<file path="src/rtl/asm_state_reg_p_if.sv">
// asm_state_reg_p_if: request/response bundle between transition logic and the state register
interface asm_state_reg_p_if #(
  parameter int WIDTH   = 3,
  parameter int DWELL_W = 8
);
  logic [WIDTH-1:0]      set;
  logic [WIDTH-1:0]      rst;
  logic                  hold;
  logic [WIDTH-1:0]      state_code;
  logic [2**WIDTH-1:0]   state;
  logic                  changed;
  logic                  conflict;
  logic [DWELL_W-1:0]    dwell;
  logic                  timeout;
  modport master (output set, rst, hold, input state_code, state, changed, conflict, dwell, timeout);
  modport slave  (input set, rst, hold, output state_code, state, changed, conflict, dwell, timeout);
endinterface

</file>
<file path="src/rtl/asm_state_reg_p.sv">
// asm_state_reg_p: registered set/reset state code with one-hot decode, change strobe and dwell timeout
module asm_state_reg_p #(
  parameter int WIDTH   = 3,
  parameter int DWELL_W = 8,
  parameter int TIMEOUT = 200
) (
  input logic              clk,
  input logic              porb,
  asm_state_reg_p_if.slave bus
);
  localparam int N = 2**WIDTH;
  localparam logic [DWELL_W-1:0] DMAX = '1;
  localparam logic [DWELL_W-1:0] TMO  = DWELL_W'(TIMEOUT);
  logic [WIDTH-1:0]   set_q, rst_q, code_q, code_d;
  logic               hold_q, chg;
  logic [N-1:0]       state_q;
  logic               changed_q, conflict_q, timeout_q, timeout_d;
  logic [DWELL_W-1:0] dwell_q, dwell_d;
  // reset wins over set on each bit; the registered hold freezes the whole code
  always_comb begin
    code_d    = hold_q ? code_q : (code_q | set_q) & ~rst_q;
    chg       = code_d != code_q;
    dwell_d   = chg ? '0 : dwell_q == DMAX ? dwell_q : dwell_q + DWELL_W'(1);
    timeout_d = !chg && dwell_d >= TMO;
  end
  always_ff @(posedge clk or negedge porb) begin
    if (!porb) begin
      set_q      <= '0;
      rst_q      <= '0;
      hold_q     <= 1'b0;
      code_q     <= '0;
      state_q    <= N'(1);
      changed_q  <= 1'b0;
      conflict_q <= 1'b0;
      dwell_q    <= '0;
      timeout_q  <= 1'b0;
    end else begin
      set_q      <= bus.set;
      rst_q      <= bus.rst;
      hold_q     <= bus.hold;
      code_q     <= code_d;
      state_q    <= N'(1) << code_d;
      changed_q  <= chg;
      conflict_q <= !hold_q && |(set_q & rst_q);
      dwell_q    <= dwell_d;
      timeout_q  <= timeout_d;
    end
  end
  assign bus.state_code = code_q;
  assign bus.state      = state_q;
  assign bus.changed    = changed_q;
  assign bus.conflict   = conflict_q;
  assign bus.dwell      = dwell_q;
  assign bus.timeout    = timeout_q;
endmodule

</file>
<file path="src/flat_wrapper.sv">
// flat-port wrapper written by rule: the top's interface ports become plain ports
module asm_state_reg_p_flat 
#(
  parameter int WIDTH   = 3,
  parameter int DWELL_W = 8,
  parameter int TIMEOUT = 200
)
  (clk, porb, bus_set, bus_rst, bus_hold, bus_state_code, bus_state, bus_changed, bus_conflict, bus_dwell, bus_timeout);
  asm_state_reg_p_if #(.WIDTH(WIDTH), .DWELL_W(DWELL_W)) bus_i ();
  input logic clk;
  input logic porb;
  input wire logic [$bits(bus_i.set)-1:0] bus_set;
  input wire logic [$bits(bus_i.rst)-1:0] bus_rst;
  input wire logic [$bits(bus_i.hold)-1:0] bus_hold;
  output wire logic [$bits(bus_i.state_code)-1:0] bus_state_code;
  output wire logic [$bits(bus_i.state)-1:0] bus_state;
  output wire logic [$bits(bus_i.changed)-1:0] bus_changed;
  output wire logic [$bits(bus_i.conflict)-1:0] bus_conflict;
  output wire logic [$bits(bus_i.dwell)-1:0] bus_dwell;
  output wire logic [$bits(bus_i.timeout)-1:0] bus_timeout;
  assign bus_i.set = bus_set;
  assign bus_i.rst = bus_rst;
  assign bus_i.hold = bus_hold;
  assign bus_state_code = bus_i.state_code;
  assign bus_state = bus_i.state;
  assign bus_changed = bus_i.changed;
  assign bus_conflict = bus_i.conflict;
  assign bus_dwell = bus_i.dwell;
  assign bus_timeout = bus_i.timeout;
  asm_state_reg_p #(.WIDTH(WIDTH), .DWELL_W(DWELL_W), .TIMEOUT(TIMEOUT)) u_core (.clk(clk), .porb(porb), .bus(bus_i));
endmodule
</file>
<file path="config.mk">
export PLATFORM = ihp-sg13g2
export DESIGN_NAME = asm_state_reg_p_flat
export DESIGN_NICKNAME = d
export VERILOG_FILES = /design/src/rtl/asm_state_reg_p_if.sv /design/src/rtl/asm_state_reg_p.sv /design/src/flat_wrapper.sv
export SDC_FILE = /design/constraint.sdc
export NUM_CORES = 1
export LEC_CHECK = 0
export BUFFER_PORTS_ARGS = -buffer_cell sg13g2_buf_1
export CAP_MARGIN = 20
export CORE_MARGIN = 20
export CORE_UTILIZATION = 51
export DETAILED_ROUTE_END_ITERATION = 10
export PLACE_DENSITY = 0.8
export SKIP_LAST_GASP = 1
export SYNTH_ARGS = -nofsm -noshare
export SYNTH_HDL_FRONTEND = slang
export SYNTH_SLANG_ARGS = --single-unit
export TNS_END_PERCENT = 30
</file>
<file path="constraint.sdc">
create_clock -name clk -period 1.1 [get_ports clk]
set_clock_uncertainty 0.1 [all_clocks]
set_input_delay 0.055 -clock clk [delete_from_list [all_inputs] [get_ports clk]]
set_output_delay 0.055 -clock clk [all_outputs]
set_load 0.01 [all_outputs]
</file>
# After elaboration in Yosys (flattened, before gate mapping)
# Cells that the tools add are included.
# W data, S select, Z words.
# classes
addsub	1
n_lt_le_gt_ge	1
eq_ne	2
n_shift	1
muxes	3
n_bitwise	4
reduce_logical	5
# op_table
op	n
$mux W8	2
$add A8 B1 Y8 const B	1
$eq A8 B8 Y1 const B	1
$ge A8 B8 Y1 const B	1
$shl A1 B3 Y8 const A	1
$and A3 B3 Y3	2
$mux W3	1
$ne A3 B3 Y1	1
$not A3 Y3	1
$or A3 B3 Y3	1
$reduce_or A3 Y1	1
$logic_and A1 B1 Y1	2
$logic_not A1 Y1	2
# totals
ff_bits	29
inputBits	9
out_inout_bits	22
elab_cells	26

# Longest topological paths before layout
# Gate-level depths: netlist of the first run.
# depth
depth_word	7
ltp_mapped	5
ltp_nobuf	4

# Worst setup path before layout of the first run
# No wires, ideal clock.
# synth_path
path_type	register to register
start	reg u_core.dwell_q[0], in the netlist u_core.bus.dwell[0]
end	reg u_core.dwell_q[0], in the netlist u_core.bus.dwell[0]
arrival_ns	0.696
required_time_ns	0.872
slack_ns	0.176
path_stages_with_launch	5
path_buffers	0
period_less_slack_ns	0.924
cell_sequence	dfrbpq_1 > nand3_1 > nor2_2 > nand2b_2 > a22oi_1
# synth_between
elab_chain_cells	3
word_cells_on_any_way	4
classes_between	add/sub: 1; eq/ne: 1; mux: 2
# synth_lines
element	line	source
start: declaration	asm_state_reg_p.sv:18	logic [DWELL_W-1:0] dwell_q, dwell_d;
start signal: assignment	asm_state_reg_p.sv:45	dwell_q <= dwell_d;
$add A8 B1 Y8 / $eq A8 B8 Y1 (equally long branches)	asm_state_reg_p.sv:23	dwell_d = chg ? '0 : dwell_q == DMAX ? dwell_q : dwell_q + DWELL_W'(1);
$mux W8 * (2 in a row)	asm_state_reg_p.sv:23	
via u_core.dwell_d[0]	asm_state_reg_p.sv:18	
# The timed path passes the listed nets; every way through them passes the cells marked *.

# Final worst setup path of the first run
# layout_path
start	reg u_core.rst_q[0]
end	reg u_core.dwell_q[6], in the netlist u_core.bus.dwell[6]
# layout_between
elab_chain_cells	5
# layout_lines
element	line	source
start: declaration	asm_state_reg_p.sv:14	logic [WIDTH-1:0] set_q, rst_q, code_q, code_d;
start signal: assignment	asm_state_reg_p.sv:39	rst_q <= bus.rst;
$not A3 Y3	asm_state_reg_p.sv:21	code_d = hold_q ? code_q : (code_q | set_q) & ~rst_q;
$and A3 B3 Y3	asm_state_reg_p.sv:21	
$mux W3	asm_state_reg_p.sv:21	
$ne A3 B3 Y1	asm_state_reg_p.sv:22	chg = code_d != code_q;
$mux W8	asm_state_reg_p.sv:23	
via u_core.dwell_d[6]	asm_state_reg_p.sv:18	
# The timed path passes the listed nets, and every way through them passes these cells.

==> summary.md, run 1 <==
| Metric | Value |
|---|---|
| Final nets | `160` |
| Setup ws final | `0.0385 ns` |
| Yosys cell types | `25` |
| DR WL Metal4 | `139 um` |
| Status | `finished, final reports clean` |
| WL Metal2 | `1.98 mm` |
| Remaining global-route overflow | `0` |
| Crit path max-delay family | `compound AO/OA/AOI/OAI gates` |
| Initial Util | `54.1%` |
| Max Transition Viols Final | `0` |
| Vias in the first global route | `842` |
| Syn_nets | `105` |
| IO buf count | `30` |
| Register area | `1420 um2` |
| Metal3 routed WL | `1.37 mm` |
| Sw frac | `18.6%` |
| HP Class | `in -> async` |
| Sequential fraction of the synthesis area | `69.1%` |
| Clock share of power | `17.9%` |
| DRC | `0` |
| Critical path cell sequence | `nor2_2 > a22oi_1 > nand4_1 > buf_1 > a221oi_1` |
| Die W | `104 um` |
| Layout fillers | `182` |
| Unrepaired setup endpoints after global routing | `yes` |
| Row count | `16` |
| Mapped Cells | `96` |
| Max cap viols | `0` |
| Post-DRT Antenna Nets | `0` |
| Reg2reg start | `u_core.rst_q[0]$_DFF_PN0_` |
| Cell Area, Synth | `2060 um2` |
| # Taps | `0` |
| Clock-pin transition on the worst setup and hold timing paths | `0.05 ns` |
| Pre-CTS setup slack | `0.0350 ns` |
| # IOs | `31` |
| Vias per cell | `5.75` |
| Critical R2R Capture | `u_core.bus.dwell[6]$_DFF_PN0_` |
| Core ar. | `3800 um2` |
| CTS max path bufs | `2` |
| Final Hold Vio Count | `0` |
| Area delta synth->final | `23.0%` |
| Int Power | `1.81 mW` |
| Max frequency | `0.942 GHz` |
| Largest net degree at the start of global routing | `9` |
| Tightest Pin Transition | `0.280 ns` |
| Clock sinks | `29` |
| Final Cell Area | `2530 um2` |
| DRT Pass-1 Iters | `4` |
| CTS tree | `built` |
| Synth Register Bits | `29` |
| CP Capture Type | `flip-flop` |
| R2R depth | `5` |
| DP Wirelength | `2.56 mm` |
| Pwr dens | `879 nW/um2` |
| R2R setup slack | `0.04 ns` |
| Worst-Skew Late Latency | `0.22 ns` |
| Final period util | `96.5%` |
| Area of the multi-input gates | `573 um2` |
| Die Footprint | `10,700 um2` |
| Power share of the combinational group | `10.2%` |
| P_leak | `94.2 nW` |
| Placed cell area | `2310 um2` |
| Avg Inst Size Synth | `21.4 um2` |
| Drt initial violations | `45` |
| Synth Warn # | `1` |
| Num CTS Buffers | `9` |
| Antenna violations before repair | `0` |
| Power Total | `2.22 mW` |
| Pins over their fanout limit | `0` |
| Psw | `0.414 mW` |
| H-tree levels | `3` |
| Synth Flop Type | `dfrbpq_1` |
| Crit path buffers/inverters | `1` |
| First-pass GRT wire length | `5.41 mm` |
| Slew HR | `88.8%` |
| Top cells by area, synth | `dfrbpq_1 69%, a22oi_1 4.7%, nor2_1 2.5%` |
| Most instantiated cells after synthesis | `29 x dfrbpq_1, 9 x a22oi_1, 7 x nor2_1` |
| Most common cell in the netlist | `dfrbpq_1` |
| Worst path required time | `1.08 ns` |
| Critical Path Slowest Stage Cell | `dfrbpq_1` |
| Top-area cell type share of the netlist area | `69.1%` |
| Share of layout cells above drive strength 1 | `9.21%` |
| Worst VDD drop | `6.94 mV` |
| GPL Wtd Cong | `0.515` |
| Largest stage delay, worst path | `0.23 ns` |
| Crit start category | `flip-flop` |
| Via count | `874` |
| Crit path DAT | `1.04 ns` |
| Diode count | `0` |
| Crit path max fanout | `4` |
| GRT Util Overall | `4.93%` |
| Reg power frac | `71.9%` |
| Area leader, netlist | `dfrbpq_1` |
| Top sig layer | `Metal4` |
| Routed len/inst | `22.9 um` |
| Crit path time final | `1.06 ns` |
| CTS resizes | `0` |
| Final setup violation count | `0` |
| Crit path kind | `reg -> reg` |
| Root Buffer | `buf_2` |
| Final wirelength | `3.49 mm` |
| Die height | `104 um` |
==> timing repair <==
item | 4_1_cts | 5_1_grt
setup buffers | 0 | 1
setup endpoints to repair | 0 | 10
endpoints found under the hold margin | 7 | 0
hold buffers | 7 | 0
==> layout make-up <==
cell class | count | share of cell area (%)
Sequential cell | 29 | 56.1
Multi-Input combinational cell | 58 | 22.7
Timing Repair Buffer | 47 | 16.0
Clock buffer | 9 | 3.23
Inverter | 6 | 1.36
Clock inverter | 3 | 0.645
==> registers in the layout (all words and copies together) (netlist names) <==
register,flops
u_core.bus.timeout,1
u_core.rst_q,3
u_core.bus.conflict,1
u_core.bus.state_code,3
u_core.bus.state,8
u_core.bus.dwell,8
u_core.bus.changed,1
u_core.hold_q,1
u_core.set_q,3
==> layer usage <==
layer / GRT usage (%) / up-vias
Metal5: 0 / -
Metal4: 0 / 0
Metal3: 6.52 / 23
Metal2: 14.3 / 382
Metal1: - / 469
==> kinds of logic after synthesis <==
family | synth area share, %
AO/OA/AOI/OAI | 10.3
XOR/XNOR | 1.41
buffers and inverters | 3.09
flip-flops | 69.1
AND/OR/NAND/NOR | 16.1
==> worst max-delay path by stage <==
stage	cells after the start	to	from
final	5	u_core.bus.dwell[6]$_DFF_PN0_	u_core.rst_q[0]$_DFF_PN0_
after global routing	6	u_core.bus.dwell[5]$_DFF_PN0_	u_core.rst_q[0]$_DFF_PN0_
after CTS	5	u_core.bus.dwell[3]$_DFF_PN0_	u_core.rst_q[0]$_DFF_PN0_
after detailed placement	5	u_core.bus.dwell[3]$_DFF_PN0_	u_core.rst_q[0]$_DFF_PN0_
after global placement	5	u_core.bus.dwell[1]$_DFF_PN0_	u_core.bus.state_code[0]$_DFF_PN0_
after floorplan	4	u_core.bus.dwell[0]$_DFF_PN0_	u_core.bus.dwell[0]$_DFF_PN0_
==> cell usage in the layout, fill, tap and decap left out, drive strengths merged <==
cell and count:
o21ai 3, a22oi 9, nand3b 1, and4 1, nor2 10, buf 49, dlygate4sd3 7, a21o 1
nand3 4, nor3 3, nand2b 6, a21oi 5, dfrbpq 29, inv 9, xnor2 1, nand4 2
or3 1, nand2 5, and2 2, a221oi 2, xor2 1, nor2b 1
==> power groups by stage <==
stage                     sequential [mW]  combinational [mW]  clock (mW)
after floorplan                      1.62               0.103           0
after global placement               1.61               0.207           0
after detailed placement             1.61               0.213           0
after CTS                            1.60               0.228       0.408
after global routing                 1.61               0.261       0.449
final                                1.60               0.227       0.399
==> through the flow <==
stage | TNS (ns) | util (%) | hold WS, ns | std cells
CTS | 0 | 66.4 | 0.0233 | 151
global route | -0.0710 | 66.6 | 0.0222 | 152
floorplan | 0 | - | -0.0128 | 96
detailed placement | 0 | 60.8 | 0.0389 | 132
finish | 0 | 66.6 | 0.0210 | 152
global placement | 0 | 60.8 | 0.0392 | 132
Note: power is estimated with default switching activity, not from simulation.
==> run 2: changes to the inputs <==
CORE_MARGIN = unset   (was 20)
CORE_UTILIZATION = 53   (was 51)
CTS_BUF_LIST = sg13g2_buf_8   (was unset)
PLACE_DENSITY = 0.83   (was 0.8)
==> summary.md, run 2 (synthesis results as in run 1) <==
| Metric | Value |
|---|---|
| Share of layout cells above drive strength 1 | `14.5%` |
| Non-filler instance count after layout | `159` |
| Crit path time final | `1.04 ns` |
| DP Wirelength | `2.63 mm` |
| Tightest Pin Transition | `0.260 ns` |
| Die W | `97.3 um` |
| DRC | `0` |
| Max Transition Viols Final | `0` |
| Crit path max fanout | `7` |
| Remaining global-route overflow | `0` |
| Vias in the first global route | `913` |
| HP Class | `in -> async` |
| CTS max path bufs | `2` |
| # IOs | `31` |
| CP Capture Type | `flip-flop` |
| Routed len/inst | `26.8 um` |
| GPL Wtd Cong | `0.470` |
| Power share of the combinational group | `9.4%` |
| Vias per cell | `6.26` |
| H-tree levels | `3` |
| Max frequency | `0.959 GHz` |
| Crit path DAT | `0.97 ns` |
| First-pass GRT wire length | `6.47 mm` |
| Commonest non-fill, non-tap cell in the layout | `buf_1` |
| Placed Cells | `130` |
| Int Power | `2.28 mW` |
| Num CTS Buffers | `9` |
| Area delta synth->final | `33.2%` |
| Initial Util | `54.9%` |
| Layout fillers | `159` |
| P_leak | `82.6 nW` |
| CTS tree | `built` |
| Final Cell Area | `2740 um2` |
| Final period util | `94.8%` |
| Placed cell area | `2300 um2` |
| R2R setup slack | `0.06 ns` |
| Antenna violations before repair | `0` |
| Clock-pin transition on the worst setup and hold timing paths | `0.03 ns` |
| R2R depth | `6` |
| Row count | `16` |
| Max cap viols | `0` |
| Via count | `996` |
| Power Total | `2.77 mW` |
| Post-layout util | `73.2%` |
| Final nets | `167` |
| Final Hold Vio Count | `0` |
| Worst-Skew Late Latency | `0.16 ns` |
| Worst path required time | `1.03 ns` |
| Largest net degree at the start of global routing | `9` |
| GRT Util Overall | `6.75%` |
| Drt initial violations | `94` |
| DRT Pass-1 Iters | `4` |
| IO buf count | `30` |
| # Taps | `0` |
| Clock share of power | `32.6%` |
| Post-DRT Antenna Nets | `0` |
| Slew HR | `89.6%` |
| Critical R2R Capture | `u_core.bus.dwell[0]$_DFF_PN0_` |
| Psw | `0.495 mW` |
| Core ar. | `3740 um2` |
| Die height | `97.3 um` |
| Root Buffer | `buf_8` |
| Pins over their fanout limit | `0` |
| Final setup violation count | `0` |
| Status | `finished, final reports clean` |
| Final wirelength | `4.26 mm` |
| Worst VDD drop | `7.46 mV` |
| Diode count | `0` |
| Sw frac | `17.9%` |
| Crit path kind | `reg -> reg` |
| Crit start category | `flip-flop` |
| Die Footprint | `9470 um2` |
| Most frequent cells in the layout | `42 x buf_1, 25 x dfrbpq_1, 9 x a22oi_1, 9 x buf_8, 8 x inv_1` |
| Clock sinks | `29` |
| Reg power frac | `58.0%` |
| Reg2reg start | `u_core.rst_q[2]$_DFF_PN0_` |
| Pwr dens | `1010 nW/um2` |
run 2: cell count changes in the layout (fill, tap and decap cells not counted), sizes merged:
cell  change
buf       +7
run 2: how the worst max path moves through the flow:
stage                                  startpoint                            end  slack (ns)
2_1_floorplan       u_core.bus.dwell[0]$_DFF_PN0_  u_core.bus.dwell[0]$_DFF_PN0_        0.18
3_3_place_gp   u_core.bus.state_code[2]$_DFF_PN0_  u_core.bus.dwell[2]$_DFF_PN0_        0.09
3_5_place_dp            u_core.rst_q[0]$_DFF_PN0_  u_core.bus.dwell[2]$_DFF_PN0_        0.06
4_1_cts                 u_core.rst_q[0]$_DFF_PN0_  u_core.bus.dwell[2]$_DFF_PN0_        0.05
5_1_grt                 u_core.rst_q[2]$_DFF_PN0_  u_core.bus.dwell[0]$_DFF_PN0_       -0.01
6_report                u_core.rst_q[2]$_DFF_PN0_  u_core.bus.dwell[0]$_DFF_PN0_        0.06
run 2: cell type report:
class	instances	area [um2]	area share, %
multi-input cells	58	573	20.9
repair buffers	54	475	17.4
clock buffers	9	212	7.75
clock inverters	3	16.3	0.596
flip-flops and latches	29	1430	52.1
inverters	6	34.5	1.26
run 2: power groups by stage:
stage | Clock, mW | Combinational [mW] | Sequential [mW]
after floorplan | 0 | 0.103 | 1.62
after global placement | 0 | 0.206 | 1.60
after detailed placement | 0 | 0.210 | 1.61
after CTS | 0.902 | 0.237 | 1.60
after global routing | 0.961 | 0.286 | 1.62
final | 0.904 | 0.260 | 1.61
run 2: stage by stage:
stage	worst slack (ns)	setup TNS, ns	hold WS [ns]
5_1_grt	-0.0121	-0.0211	0.149
2_1_floorplan	0.176	0	-0.0128
3_3_place_gp	0.0897	0	0.0386
6_report	0.0573	0	0.125
3_5_place_dp	0.0593	0	0.0388
4_1_cts	0.0480	0	0.124
run 2: repair_timing:
action,CTS,global route
setup buffers,2,8
resized for setup,0,5
hold buffers,7,0
pin swaps,1,2
setup endpoints to repair,1,12
endpoints found under the hold margin,7,0
run 2: metal layers:
metal,vias up,track usage (%),routed length (um)
Metal5,-,0,6
Metal3,60,8.00,1480
Metal4,2,0.953,414
Metal1,483,-,-
Metal2,451,19.9,2360
run 2: worst max-delay path, cell delays in order, from the launching register on:
cell and delay (ns):
dfrbpq_2 0.21, nor2_2 0.05, a22oi_1 0.10, nand4_1 0.13
buf_2 0.13, buf_1 0.10, a22oi_1 0.09
==> run 3: changes to the inputs <==
CORE_AREA = 18 18 81 84   (was unset)
CORE_UTILIZATION = unset   (was 53)
DIE_AREA = 0 0 99 102   (was unset)
PLACE_DENSITY = 0.82   (was 0.83)
SLEW_MARGIN = 40   (was unset)
clock period = 1.4 ns   (was 1.1 ns; I/O delays follow)
==> summary.md, run 3 (synthesis results as in run 1) <==
| Metric | Value |
|---|---|
| Antenna violations before repair | `0` |
| Setup ws final | `0.249 ns` |
| Final Hold Vio Count | `0` |
| Slew HR | `88.3%` |
| Worst-Skew Late Latency | `0.16 ns` |
| # IOs | `31` |
| Clock share of power | `32.9%` |
| TNS Setup | `0 ns` |
| WHS | `0.130 ns` |
| DP Wirelength | `2.61 mm` |
| GRT Util Overall | `5.40%` |
| Final nets | `156` |
| Pre-CTS setup slack | `0.283 ns` |
| GPL Wtd Cong | `0.495` |
| Crit path kind | `reg -> reg` |
| Max frequency | `0.869 GHz` |
| Status | `finished, final reports clean` |
| Die height | `102 um` |
| Initial Util | `51.3%` |
| Vias per cell | `5.78` |
| Tightest Pin Transition | `0.294 ns` |
| Diode count | `0` |
| DRC | `0` |
| Reg power frac | `58.9%` |
| Sw frac | `17.1%` |
| Remaining global-route overflow | `0` |
| Final period util | `82.2%` |
| First-pass GRT wire length | `5.67 mm` |
| Final setup violation count | `0` |
| Crit path DAT | `1.08 ns` |
| Post-DRT Antenna Nets | `0` |
| H-tree levels | `3` |
| Post-CTS Setup Bufs | `0` |
| Die Footprint | `10,100 um2` |
| Row count | `17` |
| Most frequent cells in the layout | `36 x buf_1, 29 x dfrbpq_1, 9 x a22oi_1, 9 x buf_8, 8 x inv_1` |
| CP Capture Type | `flip-flop` |
| Final wirelength | `3.51 mm` |
| Layout fillers | `194` |
| # Taps | `0` |
| Worst path required time | `1.33 ns` |
| HP Class | `in -> async` |
| Unrepaired setup endpoints after global routing | `no` |
| Share of layout cells above drive strength 1 | `9.46%` |
| Max cap viols | `0` |
| Largest net degree at the start of global routing | `9` |
| Routed len/inst | `23.7 um` |
| Commonest non-fill, non-tap cell in the layout | `buf_1` |
| IO buf count | `30` |
| Core ar. | `4010 um2` |
| Clock-pin transition on the worst setup and hold timing paths | `0.02 ns` |
| Pins over their fanout limit | `0` |
| Num CTS Buffers | `9` |
| Die W | `99 um` |
| Crit path time final | `1.15 ns` |
| CTS tree | `built` |
| Crit start category | `flip-flop` |
| Drt initial violations | `60` |
| Clock sinks | `29` |
| Via count | `856` |
| Power share of the combinational group | `8.3%` |
| Root Buffer | `buf_8` |
| Worst VDD drop | `3.90 mV` |
| Crit path max fanout | `6` |
| DRT Pass-1 Iters | `4` |
| Int Power | `1.77 mW` |
| Psw | `0.366 mW` |
| Power Total | `2.14 mW` |
| P_leak | `104 nW` |
| Pwr dens | `811 nW/um2` |
| Vias in the first global route | `866` |
| CTS max path bufs | `2` |
| Area delta synth->final | `28.0%` |
| Max Transition Viols Final | `0` |
[run 3: cell count changes in the layout (fill, tap and decap cells not counted)]
| cell | delta |
|---|---|
| buf_1 | -6 |
| dfrbpq_1 | +4 |
| buf_2 | -3 |
| buf_4 | -2 |
| dfrbpq_2 | -4 |
[run 3: layer usage]
metal   GRT usage, %  wire length [um]  share of wire, %
Metal3          7.47              1410                40
Metal2          14.4              1970                56
Metal5             0                 0                 0
Metal4         0.470               132               3.8
[run 3: through the flow]
stage	instances	area (um2)	utilization, %
finish	148	2630	65.7
global placement	129	2290	57.1
global route	148	2630	65.7
detailed placement	129	2290	57.1
CTS	148	2630	65.7
floorplan	96	2060	-
[run 3: power by group through the flow]
stage	clock, mW	combinational, mW	sequential, mW
2_1_floorplan	0	0.0812	1.27
3_3_place_gp	0	0.160	1.26
3_5_place_dp	0	0.166	1.27
4_1_cts	0.715	0.179	1.26
5_1_grt	0.749	0.197	1.27
6_report	0.702	0.176	1.26
[run 3: cell type report]
| class | instances | area [um2] | share of cell area, % |
|---|---|---|---|
| Multi-Input combinational cell | 58 | 573 | 21.8 |
| Sequential cell | 29 | 1420 | 54.0 |
| Timing Repair Buffer | 43 | 376 | 14.3 |
| Clock inverter | 3 | 16.3 | 0.620 |
| Inverter | 6 | 34.5 | 1.31 |
| Clock buffer | 9 | 212 | 8.06 |
[run 3: worst paths after layout]
check	startpoint	to	slack [ns]	depth (start not counted)
max in group asynchronous	porb	u_core.bus.dwell[2]$_DFF_PN0_	0.78	2
worst min register to register	u_core.hold_q$_DFF_PN0_	u_core.bus.conflict$_DFF_PN0_	0.22	1
worst min-delay path	porb	u_core.bus.state[5]$_DFF_PN0_	0.13	1
min in group clk	u_core.hold_q$_DFF_PN0_	u_core.bus.conflict$_DFF_PN0_	0.22	1
worst max-delay path	u_core.rst_q[0]$_DFF_PN0_	u_core.bus.dwell[2]$_DFF_PN0_	0.25	5
worst max register to register	u_core.rst_q[0]$_DFF_PN0_	u_core.bus.dwell[2]$_DFF_PN0_	0.25	5
[run 3: what timing repair did]
action                                 4_1_cts  5_1_grt
gates resized for setup                      0        0
hold buffers                                 7        0
endpoints found under the hold margin        7        0
[run 3: critical path: stages, from the launching register on]
cell      delay (ns)
dfrbpq_1        0.22
nor2_2          0.05
a22oi_1         0.09
nand4_1         0.27
buf_1           0.17
a22oi_1         0.11
